## config.mk

```make
export PLATFORM = ihp-sg13g2
export DESIGN_NAME = awg_cmd_parser
export DESIGN_NICKNAME = d
export VERILOG_FILES = /design/src/rtl/awg_cmd_parser.sv
export SDC_FILE = /design/constraint.sdc
export NUM_CORES = 1
export LEC_CHECK = 0
export BUFFER_PORTS_ARGS = -buffer_cell sg13g2_buf_2
export CORE_MARGIN = 22
export CORE_UTILIZATION = 52
export CTS_CLUSTER_DIAMETER = 100
export DETAILED_ROUTE_END_ITERATION = 7
export PLACE_DENSITY = 0.73
export SYNTH_ARGS = -nofsm -noshare
export SYNTH_HDL_FRONTEND = slang
export SYNTH_SLANG_ARGS = --single-unit
```

## constraint.sdc

```tcl
create_clock -name clk -period 1.8 [get_ports clk]
set_input_delay 0.18 -clock clk [delete_from_list [all_inputs] [get_ports clk]]
set_output_delay 0.18 -clock clk [all_outputs]
set_load 0.02 [all_outputs]
```

## src/rtl/awg_cmd_parser.sv

```systemverilog
// UART command parser for the AWG: SYNC/CMD/D_HI/D_LO[/CHK] packets into config registers.
// Optional checksum byte is compiled in with AWG_CMD_CHECKSUM_EN.
module awg_cmd_parser #(
    parameter int TIMEOUT_CYCLES = 50000
) (
    input  logic        clk,
    input  logic        rst,
    input  logic [7:0]  uart_data,
    input  logic        data_valid,
    output logic [1:0]  waveform_type,
    output logic [15:0] frequency,
    output logic [9:0]  amplitude,
    output logic [9:0]  dc_offset,
    output logic        cfg_update,
    output logic        err
);

    localparam int CW = $clog2(TIMEOUT_CYCLES + 1);
    localparam logic [7:0] SYNC = 8'hA5;

    typedef enum logic [2:0] {
        IDLE,
        GET_CMD,
        GET_DHI,
        GET_DLO
`ifdef AWG_CMD_CHECKSUM_EN
        , GET_CHK
`endif
    } state_t;

    state_t        state;
    logic [CW-1:0] cnt;
    logic [7:0]    cmd;
    logic [7:0]    dhi;
    logic          last;
    logic [7:0]    fin_lo;
    logic          chk_ok;
    logic          cmd_known;

`ifdef AWG_CMD_CHECKSUM_EN
    logic [7:0] dlo;

    always_comb begin
        last   = (state == GET_CHK);
        fin_lo = dlo;
        chk_ok = ((cmd ^ dhi ^ dlo) == uart_data);
    end
`else
    always_comb begin
        last   = (state == GET_DLO);
        fin_lo = uart_data;
        chk_ok = 1'b1;
    end
`endif

    assign cmd_known = (cmd >= 8'h01) && (cmd <= 8'h04);

    always_ff @(posedge clk) begin
        if (rst) begin
            state         <= IDLE;
            cnt           <= '0;
            cmd           <= '0;
            dhi           <= '0;
`ifdef AWG_CMD_CHECKSUM_EN
            dlo           <= '0;
`endif
            waveform_type <= 2'b00;
            frequency     <= 16'h0100;
            amplitude     <= 10'h3FF;
            dc_offset     <= 10'h200;
            cfg_update    <= 1'b0;
            err           <= 1'b0;
        end else begin
            cfg_update <= 1'b0;
            err        <= 1'b0;
            if (state == IDLE) begin
                cnt <= '0;
                if (data_valid && uart_data == SYNC)
                    state <= GET_CMD;
            end else if (data_valid) begin
                // A byte landing on the timeout cycle still wins.
                cnt <= '0;
                if (last) begin
                    state <= IDLE;
                    if (chk_ok && cmd_known) begin
                        cfg_update <= 1'b1;
                        case (cmd[2:0])
                            3'd1:    waveform_type <= fin_lo[1:0];
                            3'd2:    frequency     <= {dhi, fin_lo};
                            3'd3:    amplitude     <= {dhi[1:0], fin_lo};
                            3'd4:    dc_offset     <= {dhi[1:0], fin_lo};
                            default: ;
                        endcase
                    end else begin
                        err <= 1'b1;
                    end
                end else begin
                    case (state)
                        GET_CMD: begin
                            cmd   <= uart_data;
                            state <= GET_DHI;
                        end
                        GET_DHI: begin
                            dhi   <= uart_data;
                            state <= GET_DLO;
                        end
`ifdef AWG_CMD_CHECKSUM_EN
                        GET_DLO: begin
                            dlo   <= uart_data;
                            state <= GET_CHK;
                        end
`endif
                        default: state <= IDLE;
                    endcase
                end
            end else if (cnt == CW'(TIMEOUT_CYCLES)) begin
                state <= IDLE;
                cnt   <= '0;
                err   <= 1'b1;
            end else begin
                cnt <= cnt + 1'b1;
            end
        end
    end

endmodule
```

**Word-level counts from Yosys, hierarchy flattened**

Index checks and enable logic that the tools add are counted.

- Register bits after elaboration: 75
- Input bits: 11
- Output and inout bits: 40
- Word-level logic and storage cells: 51

- Add/sub/neg operators: 1
- $lt $le $gt $ge: 2
- Equality and inequality tests: 10
- Muxes and demuxes: 11
- Bitwise operators: 3
- Reduce and logical (&&, ||, !) cells: 14

Operator list:

| cell | count |
|---|---|
| AND reduction 5 bit | 4 |
| adder 16 x 1 -> 16 bit, second input constant | 1 |
| == test 16 bit, second input constant | 1 |
| == test 3 x 2 -> 1 bit, second input constant | 4 |
| two-way mux 3 bit | 4 |
| == test 8 bit, second input constant | 1 |
| >= comparator 8 x 1 -> 1 bit, second input constant | 1 |
| less-or-equal comparator 8 x 3 -> 1 bit, second input constant | 1 |
| AND reduction 4 bit | 2 |
| OR reduction 4 bit | 2 |
| == test 3 x 1 -> 1 bit, second input constant | 2 |
| two-way mux 1 bit | 5 |
| case mux 2 bit (2 select lines) | 1 |
| == test 3 bit, second input constant | 1 |
| logical NOT 3 bit | 1 |
| NOT 1 bit | 3 |
| nonzero test 3 bit | 1 |
| logical AND 1 bit | 2 |
| two-way mux 2 bit | 1 |
| inequality test 2 x 1 -> 1 bit, second input constant | 1 |
| AND reduction 2 bit | 1 |
| OR reduction 2 bit | 1 |

**Depth between registers and ports, before layout**

Gate-level depths: netlist of run 1.

- Word-level depth: 5
- Gate-level depth with buffers: 6
- Depth with buffers taken out: 4

**Worst setup path after synthesis of run 1**

No wires, ideal clock.

- Path kind: reg-to-reg
- Start: reg state[1]
- End: reg frequency[1]
- Arrival: 1.155 ns
- Slack: 0.524 ns
- Cell stages (with the launch flop): 6
- Path through: dfrbpq_1 -> nand3_1 -> or4_1 -> nor4_2 -> buf_8 -> mux2_1

- Word-level cells in the longest chain between the ends: 3

Ends and longest elaborated chain:

| element | RTL line | source |
|---|---|---|
| start, declared | 31 | `state_t state;` |
| start signal, assigned | 60 | `state <= IDLE;` |
| start signal, assigned | 79 | `state <= GET_CMD;` |
| start signal, assigned | 84 | `state <= IDLE;` |
| logical NOT 3 bit | 76 | `if (state == IDLE) begin` |
| NOT 1 bit (no source line) | -- |  |
| AND reduction 5 bit (no source line) (*) | -- |  |
| end signal, assigned | 89 | `3'd2: frequency <= {dhi, fin_lo};` |
| end, declared | 11 | `output logic [15:0] frequency,` |

Mark *: on every way between the ends. The rest lies on a longest branch, timed or not.
A chain may end at the register's enable or synchronous reset.

**Worst setup path after layout of run 1**

- Start: reg state[1]
- End: reg waveform_type[0]

- Word-level cells in the longest chain between the ends: 3

Ends and longest elaborated chain:

| element | RTL line | source |
|---|---|---|
| logical NOT 3 bit | 76 |  |
| NOT 1 bit (no source line) | -- |  |
| AND reduction 5 bit (no source line) (*) | -- |  |
| end signal, assigned | 88 | `3'd1: waveform_type <= fin_lo[1:0];` |
| end, declared | 10 | `output logic [1:0] waveform_type,` |

Marked as above.

==> impl_metrics.yaml, run 1 <==
placement:
  hpwl_um: 8530
  place.gp.congestion: 0.485
  post-place-ws_ns: 0.441
  port_buffers: 50
  placed_area_um2: 7450
global_routing:
  grt_pass1_vias: 2768
  grt_max_degree: 17
  antenna_found_initial: 0
  grt_usage: 0.0655
  overflow: 0
  grt_pass1_wl_um: 17600
sta:
  fin_ws_ns: 0.421
  rsz0062_at_grt: "no"
  min_period_ns: 1.38
  finalSetupTns_ns: 0
  max_freq_mhz: 725
  drv_fanout: 1
  holdWs_ns: 0.0384
  slew_headroom: 0.817
  fin_crit_sh: 0.766
  finalHoldViolCount: 0
  worst_slew_pin_slew_ns: 0.459
  setup_viol: 0
  fin_skew_ns: 0.00370
  final_max_slew_viol_count: 0
synth:
  synth_mux_area_frac: 0.0869
  syn_inst: 357
  syn_avg_cell_area_um2: 18.1
  synth_comb_area_leader: "simple AND/OR/NAND/NOR gates"
  ys_types: 26
  synth_seq_cells: 74
  synth_top_area_share: 0.560
  synth_seq_area_share: 0.560
  synth_area_leaders: "dfrbpq_1, mux2_1, nor2b_1, nand2_1, a21oi_1"
  synth_xor_xnor_area_share: 0.0359
  synth-compound-area-share: 0.0546
  yosys.area_share.simple: 0.231
  synth_top_area_cell: "dfrbpq_1"
  netlist_area_um2: 6480
  yosys_warnings: 1
layout:
  drive_above_1_share: 0.135
  antenna_cells: 0
  final_nets: 511
  areaGrowthSynthToFinish_pct: 21.6
  fin_area_um2: 7870
  mostFrequentLayoutCells: "dfrbpq_1, tiehi, buf_2, nand2_1, nor2b_1"
  nFillCells: 643
power:
  p_leak_nw: 304
  ir_drop_v: 0.00729
  p_per_area_nw_per_um2: 428
  power.total_w: 0.00337
route:
  routed_via_density: 5.36
  drcViolationCount: 0
  ant_nets: 0
  wire_per_inst_um: 22.1
  dr.pass1.iters: 4
  drt_iter0_drc: 123
  vias: 2699
  routed_wl_um: 11100
clock_network:
  post_cts_resized: 0
  htree_levels: 4
  cts.path.max_buffers: 2
  post-cts-setup-buffers: 0
  cts_tree: "built"
  numCtsBuffers: 17
  clock_latency_ns: 0.33
  clock-root-buffer: "buf_4"
  clock-sinks: 74
  clkSlewWorstSetupHoldPaths_ns: 0.03
  cts_hold_buf: 0
setup_path:
  critPathArrivalTime_ns: 1.59
  cp-start-kind: "flop"
  cp-end-kind: "flop"
  required_ns: 2.01
  path_class: "flop to flop"
  crit_path_max_fanout: 7
die:
  nWellTaps: 0
  rows: 29
  fp.dieW_um: 156
  initial_core_util: 0.530
  ios: 51
  dieArea_um2: 24200
  coreArea_um2: 12200
  dieHeight_um: 156
hold_path:
  worst_hold_path_type: "primary input to flop"
outcome:
  status: "finished with violations"
  violations: "max-fanout violations"
flow_run:
  cap_violations: 0
-- critical path, cell delays in order, from the launching register on --
cell	delay, ns
dfrbpq_1	0.24
nand3_1	0.13
or4_1	0.25
nor4_1	0.39
mux2_1	0.25
-- synth_stat cells (all sizes together) --
master / number
a21o: 1
a21oi: 25
a221oi: 1
and2: 2
and4: 2
buf: 19
dfrbpq: 74
inv: 8
mux2: 31
nand2: 39
nand2b: 7
nand3: 11
nand4: 5
nor2: 24
nor2b: 36
nor3: 5
nor4: 11
o21ai: 11
or2: 25
or4: 3
tiehi: 1
xnor2: 11
xor2: 5
-- state kept, by name (all words and copies together), names as in the netlist --
name	count
cnt	16
waveform_type	2
dhi	8
cfg_update	1
frequency	16
cmd	8
dc_offset	10
err	1
amplitude	10
state	2
-- routing by layer --
layer | up-vias | global-route usage | wire (um)
Metal5 | - | 0 | 0
Metal4 | 0 | 0 | 190
Metal3 | 38 | 0.106 | 4980
Metal2 | 1192 | 0.163 | 5950
Metal1 | 1469 | - | -
-- per-stage QoR --
step | std cells | util
5_1_grt | 504 | 0.645
2_1_floorplan | 430 | -
4_1_cts | 504 | 0.645
3_3_place_gp | 481 | 0.610
6_report | 504 | 0.645
3_5_place_dp | 481 | 0.610
-- cell type report --
| type | instances | area [um^2] | share of cell area |
|---|---|---|---|
| Clock buffer | 17 | 392 | 0.0498 |
| Inverter | 8 | 43.5 | 0.00553 |
| Clock inverter | 6 | 32.7 | 0.00415 |
| Timing Repair Buffer | 70 | 599 | 0.0761 |
| Multi-Input combinational cell | 255 | 2640 | 0.336 |
| Tie cell | 74 | 537 | 0.0682 |
| Sequential cell | 74 | 3630 | 0.460 |
-- logic make-up after synthesis --
group / count (synthesis)
flip-flops: 74
buffers and inverters: 27
AND/OR/NAND/NOR: 170
multiplexers: 31
other: 1
AO/OA/AOI/OAI: 38
XOR/XNOR: 16
-- path summary, 6_finish.rpt --
check,from,end,slack (ns),cells past startpoint
setup reg to reg,state[1]$_SDFFE_PP0P_,waveform_type[0]$_SDFFE_PP0P_,0.42,4
hold reg to reg,cmd[5]$_SDFFE_PP0P_,cmd[5]$_SDFFE_PP0P_,0.30,2
hold / removal,rst,dhi[7]$_SDFFE_PP0P_,0.04,2
setup / recovery,state[1]$_SDFFE_PP0P_,waveform_type[0]$_SDFFE_PP0P_,0.42,4
-- report_power, final --
part           total [W]  internal, W  switching, W
clock network    0.00111     0.000679      0.000431
registers        0.00218      0.00218   0.000000162
logic          0.0000747    0.0000195     0.0000551
(Power assumes the default switching activity.)
==> inputs of run 2 (changes only) <==
- clock period: 1.8 -> 1.4 ns (I/O delays scaled with it)
==> impl_metrics.yaml, run 2 (same netlist as run 1, synthesis figures left out) <==
layout:
  largest_registers: "cnt x16, frequency x16"
  mostFrequentLayoutCells: "dfrbpq_1, tiehi, buf_2, nand2_1, nor2b_1"
  fin_area_um2: 7930
  drive_above_1_share: 0.135
  final_nets: 519
  final_cells: 512
  antenna_cells: 0
  nFillCells: 619
  utilization: 0.650
  areaGrowthSynthToFinish_pct: 22.5
route:
  dr_wl_metal4_um: 216
  drcViolationCount: 0
  ant_nets: 0
  routed_via_density: 5.27
  drt_iter0_drc: 140
  routed_wl_um: 11000
  dr_wl_metal3_um: 4950
  dr.pass1.iters: 5
  vias: 2700
  wirelength_metal2_um: 5820
  wire_per_inst_um: 21.4
sta:
  setup_viol: 0
  fin_crit_sh: 0.936
  worst_slew_pin_slew_ns: 0.278
  finalSetupTns_ns: 0
  holdWs_ns: 0.0297
  drv_fanout: 1
  max_freq_mhz: 763
  min_period_ns: 1.31
  fin_skew_ns: 0.00214
  final_max_slew_viol_count: 0
  finalHoldViolCount: 0
  rsz0062_at_grt: "no"
  slew_headroom: 0.889
clock_network:
  cts_hold_buf: 0
  htree_levels: 4
  clock_latency_ns: 0.33
  numCtsBuffers: 17
  post-cts-setup-buffers: 0
  post_cts_resized: 0
  clkSlewWorstSetupHoldPaths_ns: 0.03
  clock-root-buffer: "buf_4"
  clock-sinks: 74
  cts.path.max_buffers: 2
  cts_tree: "built"
placement:
  dp_cells: 489
  place.gp.congestion: 0.491
  placed_area_um2: 7510
  port_buffers: 50
  hpwl_um: 8460
outcome:
  status: "finished with violations"
  violations: "max-fanout violations"
setup_path:
  path_depth: 5
  reg2reg_slack_ns: 0.09
  critPathCapture: "amplitude[1]$_SDFFE_PP1P_"
  required_ns: 1.61
  cp.buffers_inverters: 1
  critPathArrivalTime_ns: 1.53
  path_class: "flop to flop"
  cp-end-kind: "flop"
  worst_r2r_path_depth: 5
  cpPeakStageDelay_ns: 0.26
  crit_path_max_fanout: 7
  cp_cell_sequence: "nand3_1 -> or4_1 -> nor4_1 -> buf_1 -> mux2_1"
  reg2reg_from: "state[0]$_SDFFE_PP0P_"
  cp_top_family: "simple AND/OR/NAND/NOR gates"
  cp-start-kind: "flop"
  startpoint: "state[0]$_SDFFE_PP0P_"
  regToRegEndpoint: "amplitude[1]$_SDFFE_PP1P_"
  critPathSlowestCell: "or4_1"
global_routing:
  antenna_found_initial: 0
  grt_pass1_vias: 2834
  grt_usage: 0.0642
  overflow: 0
  grt_max_degree: 17
  grt_pass1_wl_um: 17400
die:
  dieHeight_um: 156
  nWellTaps: 0
  coreArea_um2: 12200
  initial_core_util: 0.530
  fp.dieW_um: 156
  dieArea_um2: 24200
  ios: 51
  rows: 29
hold_path:
  whs_path_depth: 3
  worst_hold_path_type: "primary input to flop"
power:
  p_per_area_nw_per_um2: 545
  ir_drop_v: 0.00680
  p_leak_nw: 303
flow_run:
  cap_violations: 0
## run 2: changes by cell type in the layout (fill, tap and decap cells not counted)
cell and change:
buf_1 +7, buf_2 +1
## run 2: worst min path at each step
stage                             start             endpoint  slack, ns
global route               uart_data[1]  dhi[1]$_SDFFE_PP0P_       0.02
global placement    dhi[3]$_SDFFE_PP0P_  dhi[3]$_SDFFE_PP0P_       0.28
finish                     uart_data[0]  dhi[0]$_SDFFE_PP0P_       0.03
floorplan                  uart_data[0]  cmd[0]$_SDFFE_PP0P_       0.25
CTS                        uart_data[0]  dhi[0]$_SDFFE_PP0P_       0.02
detailed placement  dhi[7]$_SDFFE_PP0P_  dhi[7]$_SDFFE_PP0P_       0.29
## run 2: routing by layer
metal	GRT usage	part of all wire	up-vias
Metal1	-	-	1491
Metal2	0.161	0.53	1171
Metal3	0.102	0.45	38
Metal4	0.000576	0.020	0
Metal5	0	0	-
## run 2: per-stage QoR
step | power (W) | setup slack [ns]
5_1_grt | 0.00445 | 0.000100
3_3_place_gp | 0.00293 | 0.107
2_1_floorplan | 0.00289 | 0.124
4_1_cts | 0.00435 | 0.0842
3_5_place_dp | 0.00293 | 0.0733
6_report | 0.00432 | 0.0893
## run 2: tightest hold or removal path: cells and delay by family
family / cells / cell delay [ns]
AND/OR/NAND/NOR: 1 / 0.04
buffers and inverters: 1 / 0.09
AO/OA/AOI/OAI: 1 / 0.05
## run 2: cell type report
type                            count  area (um^2)  area share
Clock buffer                       17          392      0.0494
Clock inverter                      6         32.7     0.00412
Inverter                            8         43.5     0.00549
Multi-Input combinational cell    255         2640       0.333
Sequential cell                    74         3630       0.457
Tie cell                           74          537      0.0677
Timing Repair Buffer               78          659      0.0830
## run 2: power by group
| part | switching, W | internal [W] | total, W |
|---|---|---|---|
| sequential | 0.000000195 | 0.00281 | 0.00281 |
| combinational | 0.0000702 | 0.0000259 | 0.0000962 |
| clock | 0.000541 | 0.000873 | 0.00141 |
| total | 0.000612 | 0.00371 | 0.00432 |
==> inputs of run 3 (changes only) <==
- clock period: 1.4 -> 1.47 ns (I/O delays scaled with it)
==> impl_metrics.yaml, run 3 (same netlist as run 1, synthesis figures left out) <==
die:
  fp.dieW_um: 156
  nWellTaps: 0
  ios: 51
  initial_core_util: 0.530
  dieHeight_um: 156
  rows: 29
  coreArea_um2: 12200
  dieArea_um2: 24200
power:
  ir_drop_v: 0.00486
  power.total_w: 0.00413
  p_leak_nw: 300
  p_per_area_nw_per_um2: 520
setup_path:
  cp-start-kind: "flop"
  cp-end-kind: "flop"
  path_class: "flop to flop"
  crit_path_max_fanout: 8
  required_ns: 1.68
  worst_r2r_path_depth: 5
  critPathArrivalTime_ns: 1.56
layout:
  antenna_cells: 0
  seqCellArea_um2: 3630
  areaGrowthSynthToFinish_pct: 22.8
  mostFrequentLayoutCells: "dfrbpq_1, tiehi, buf_2, nand2_1, nor2b_1"
  multiInputGateArea_um2: 2660
  largest_registers: "cnt x16, frequency x16"
  nFillCells: 632
  final_cells: 510
  drive_above_1_share: 0.145
  final_nets: 517
  utilization: 0.651
clock_network:
  post-cts-setup-buffers: 0
  cts.path.max_buffers: 2
  cts_tree: "built"
  clock-sinks: 74
  clock-root-buffer: "buf_4"
  clkSlewWorstSetupHoldPaths_ns: 0.03
  clock_latency_ns: 0.33
  numCtsBuffers: 17
  cts_hold_buf: 0
  htree_levels: 4
hold_path:
  worst_hold_path_type: "primary input to flop"
  whs_path_depth: 3
placement:
  hpwl_um: 8700
  post-place-ws_ns: 0.0538
  place.gp.congestion: 0.488
  dp_cells: 487
  port_buffers: 50
global_routing:
  grt_pass1_vias: 2826
  grt_pass1_wl_um: 17900
  grt_usage: 0.0671
  grt_max_degree: 17
  overflow: 0
  antenna_found_initial: 0
sta:
  fin_crit_sh: 0.918
  setup_viol: 0
  fin_skew_ns: 0.00361
  min_period_ns: 1.35
  max_freq_mhz: 741
  finalHoldViolCount: 0
  slew_headroom: 0.850
  worst_slew_pin_slew_ns: 0.375
  rsz0062_at_grt: "no"
  drv_fanout: 1
  finalSetupTns_ns: 0
  fin_ws_ns: 0.120
  final_max_slew_viol_count: 0
route:
  routed_wl_um: 11400
  drcViolationCount: 0
  vias: 2756
  dr.pass1.iters: 4
  drt_iter0_drc: 113
  wirelength_metal2_um: 6280
  dr_wl_metal3_um: 4920
  dr_wl_metal4_um: 213
  wire_per_inst_um: 22.4
  ant_nets: 0
  routed_via_density: 5.40
flow_run:
  cap_violations: 0
outcome:
  status: "finished with violations"
  violations: "max-fanout violations"
## run 3: timing repair
action                                  in CTS  in global routing
endpoints found under the setup margin       0                 12
resized for setup                            0                  2
hold endpoints to repair                     0                  0
## run 3: critical path: stages, from the launching register on
cell	delay [ns]
dfrbpq_1	0.24
nand3_1	0.15
or4_1	0.27
nor4_2	0.20
buf_4	0.20
mux2_1	0.17
## run 3: final timing paths
| check | from | endpoint | slack, ns |
|---|---|---|---|
| min | uart_data[1] | cmd[1]$_SDFFE_PP0P_ | 0.03 |
| max reg2reg | state[1]$_SDFFE_PP0P_ | frequency[11]$_SDFFE_PP0P_ | 0.12 |
| max | state[1]$_SDFFE_PP0P_ | frequency[11]$_SDFFE_PP0P_ | 0.12 |
| min reg2reg | dhi[3]$_SDFFE_PP0P_ | dhi[3]$_SDFFE_PP0P_ | 0.29 |
## run 3: per-layer routing
metal,track usage,share of wire,vias up
Metal5,0,0,-
Metal3,0.101,0.43,51
Metal2,0.177,0.55,1224
Metal1,-,-,1481
Metal4,0,0.019,0
## run 3: layout make-up
class / instances / share of cell area
clock buffer: 17 / 0.0493
clock inverter: 6 / 0.00411
timing repair buffer: 76 / 0.0831
inverter: 8 / 0.00548
sequential: 74 / 0.456
tie: 74 / 0.0676
multi-input combinational: 255 / 0.334
## run 3: metrics by stage
stage               hold WS [ns]  cell area [um^2]
detailed placement         0.287              7510
global placement           0.285              7510
CTS                       0.0197              7930
finish                    0.0299              7950
global route             0.00443              7950
floorplan                  0.253              7010
## run 3: report_power, final
group / total, W / switching, W / internal [W]
logic: 0.0000941 / 0.0000688 / 0.0000253
clock network: 0.00137 / 0.000533 / 0.000832
registers: 0.00268 / 0.000000208 / 0.00267
total: 0.00413 / 0.000602 / 0.00353
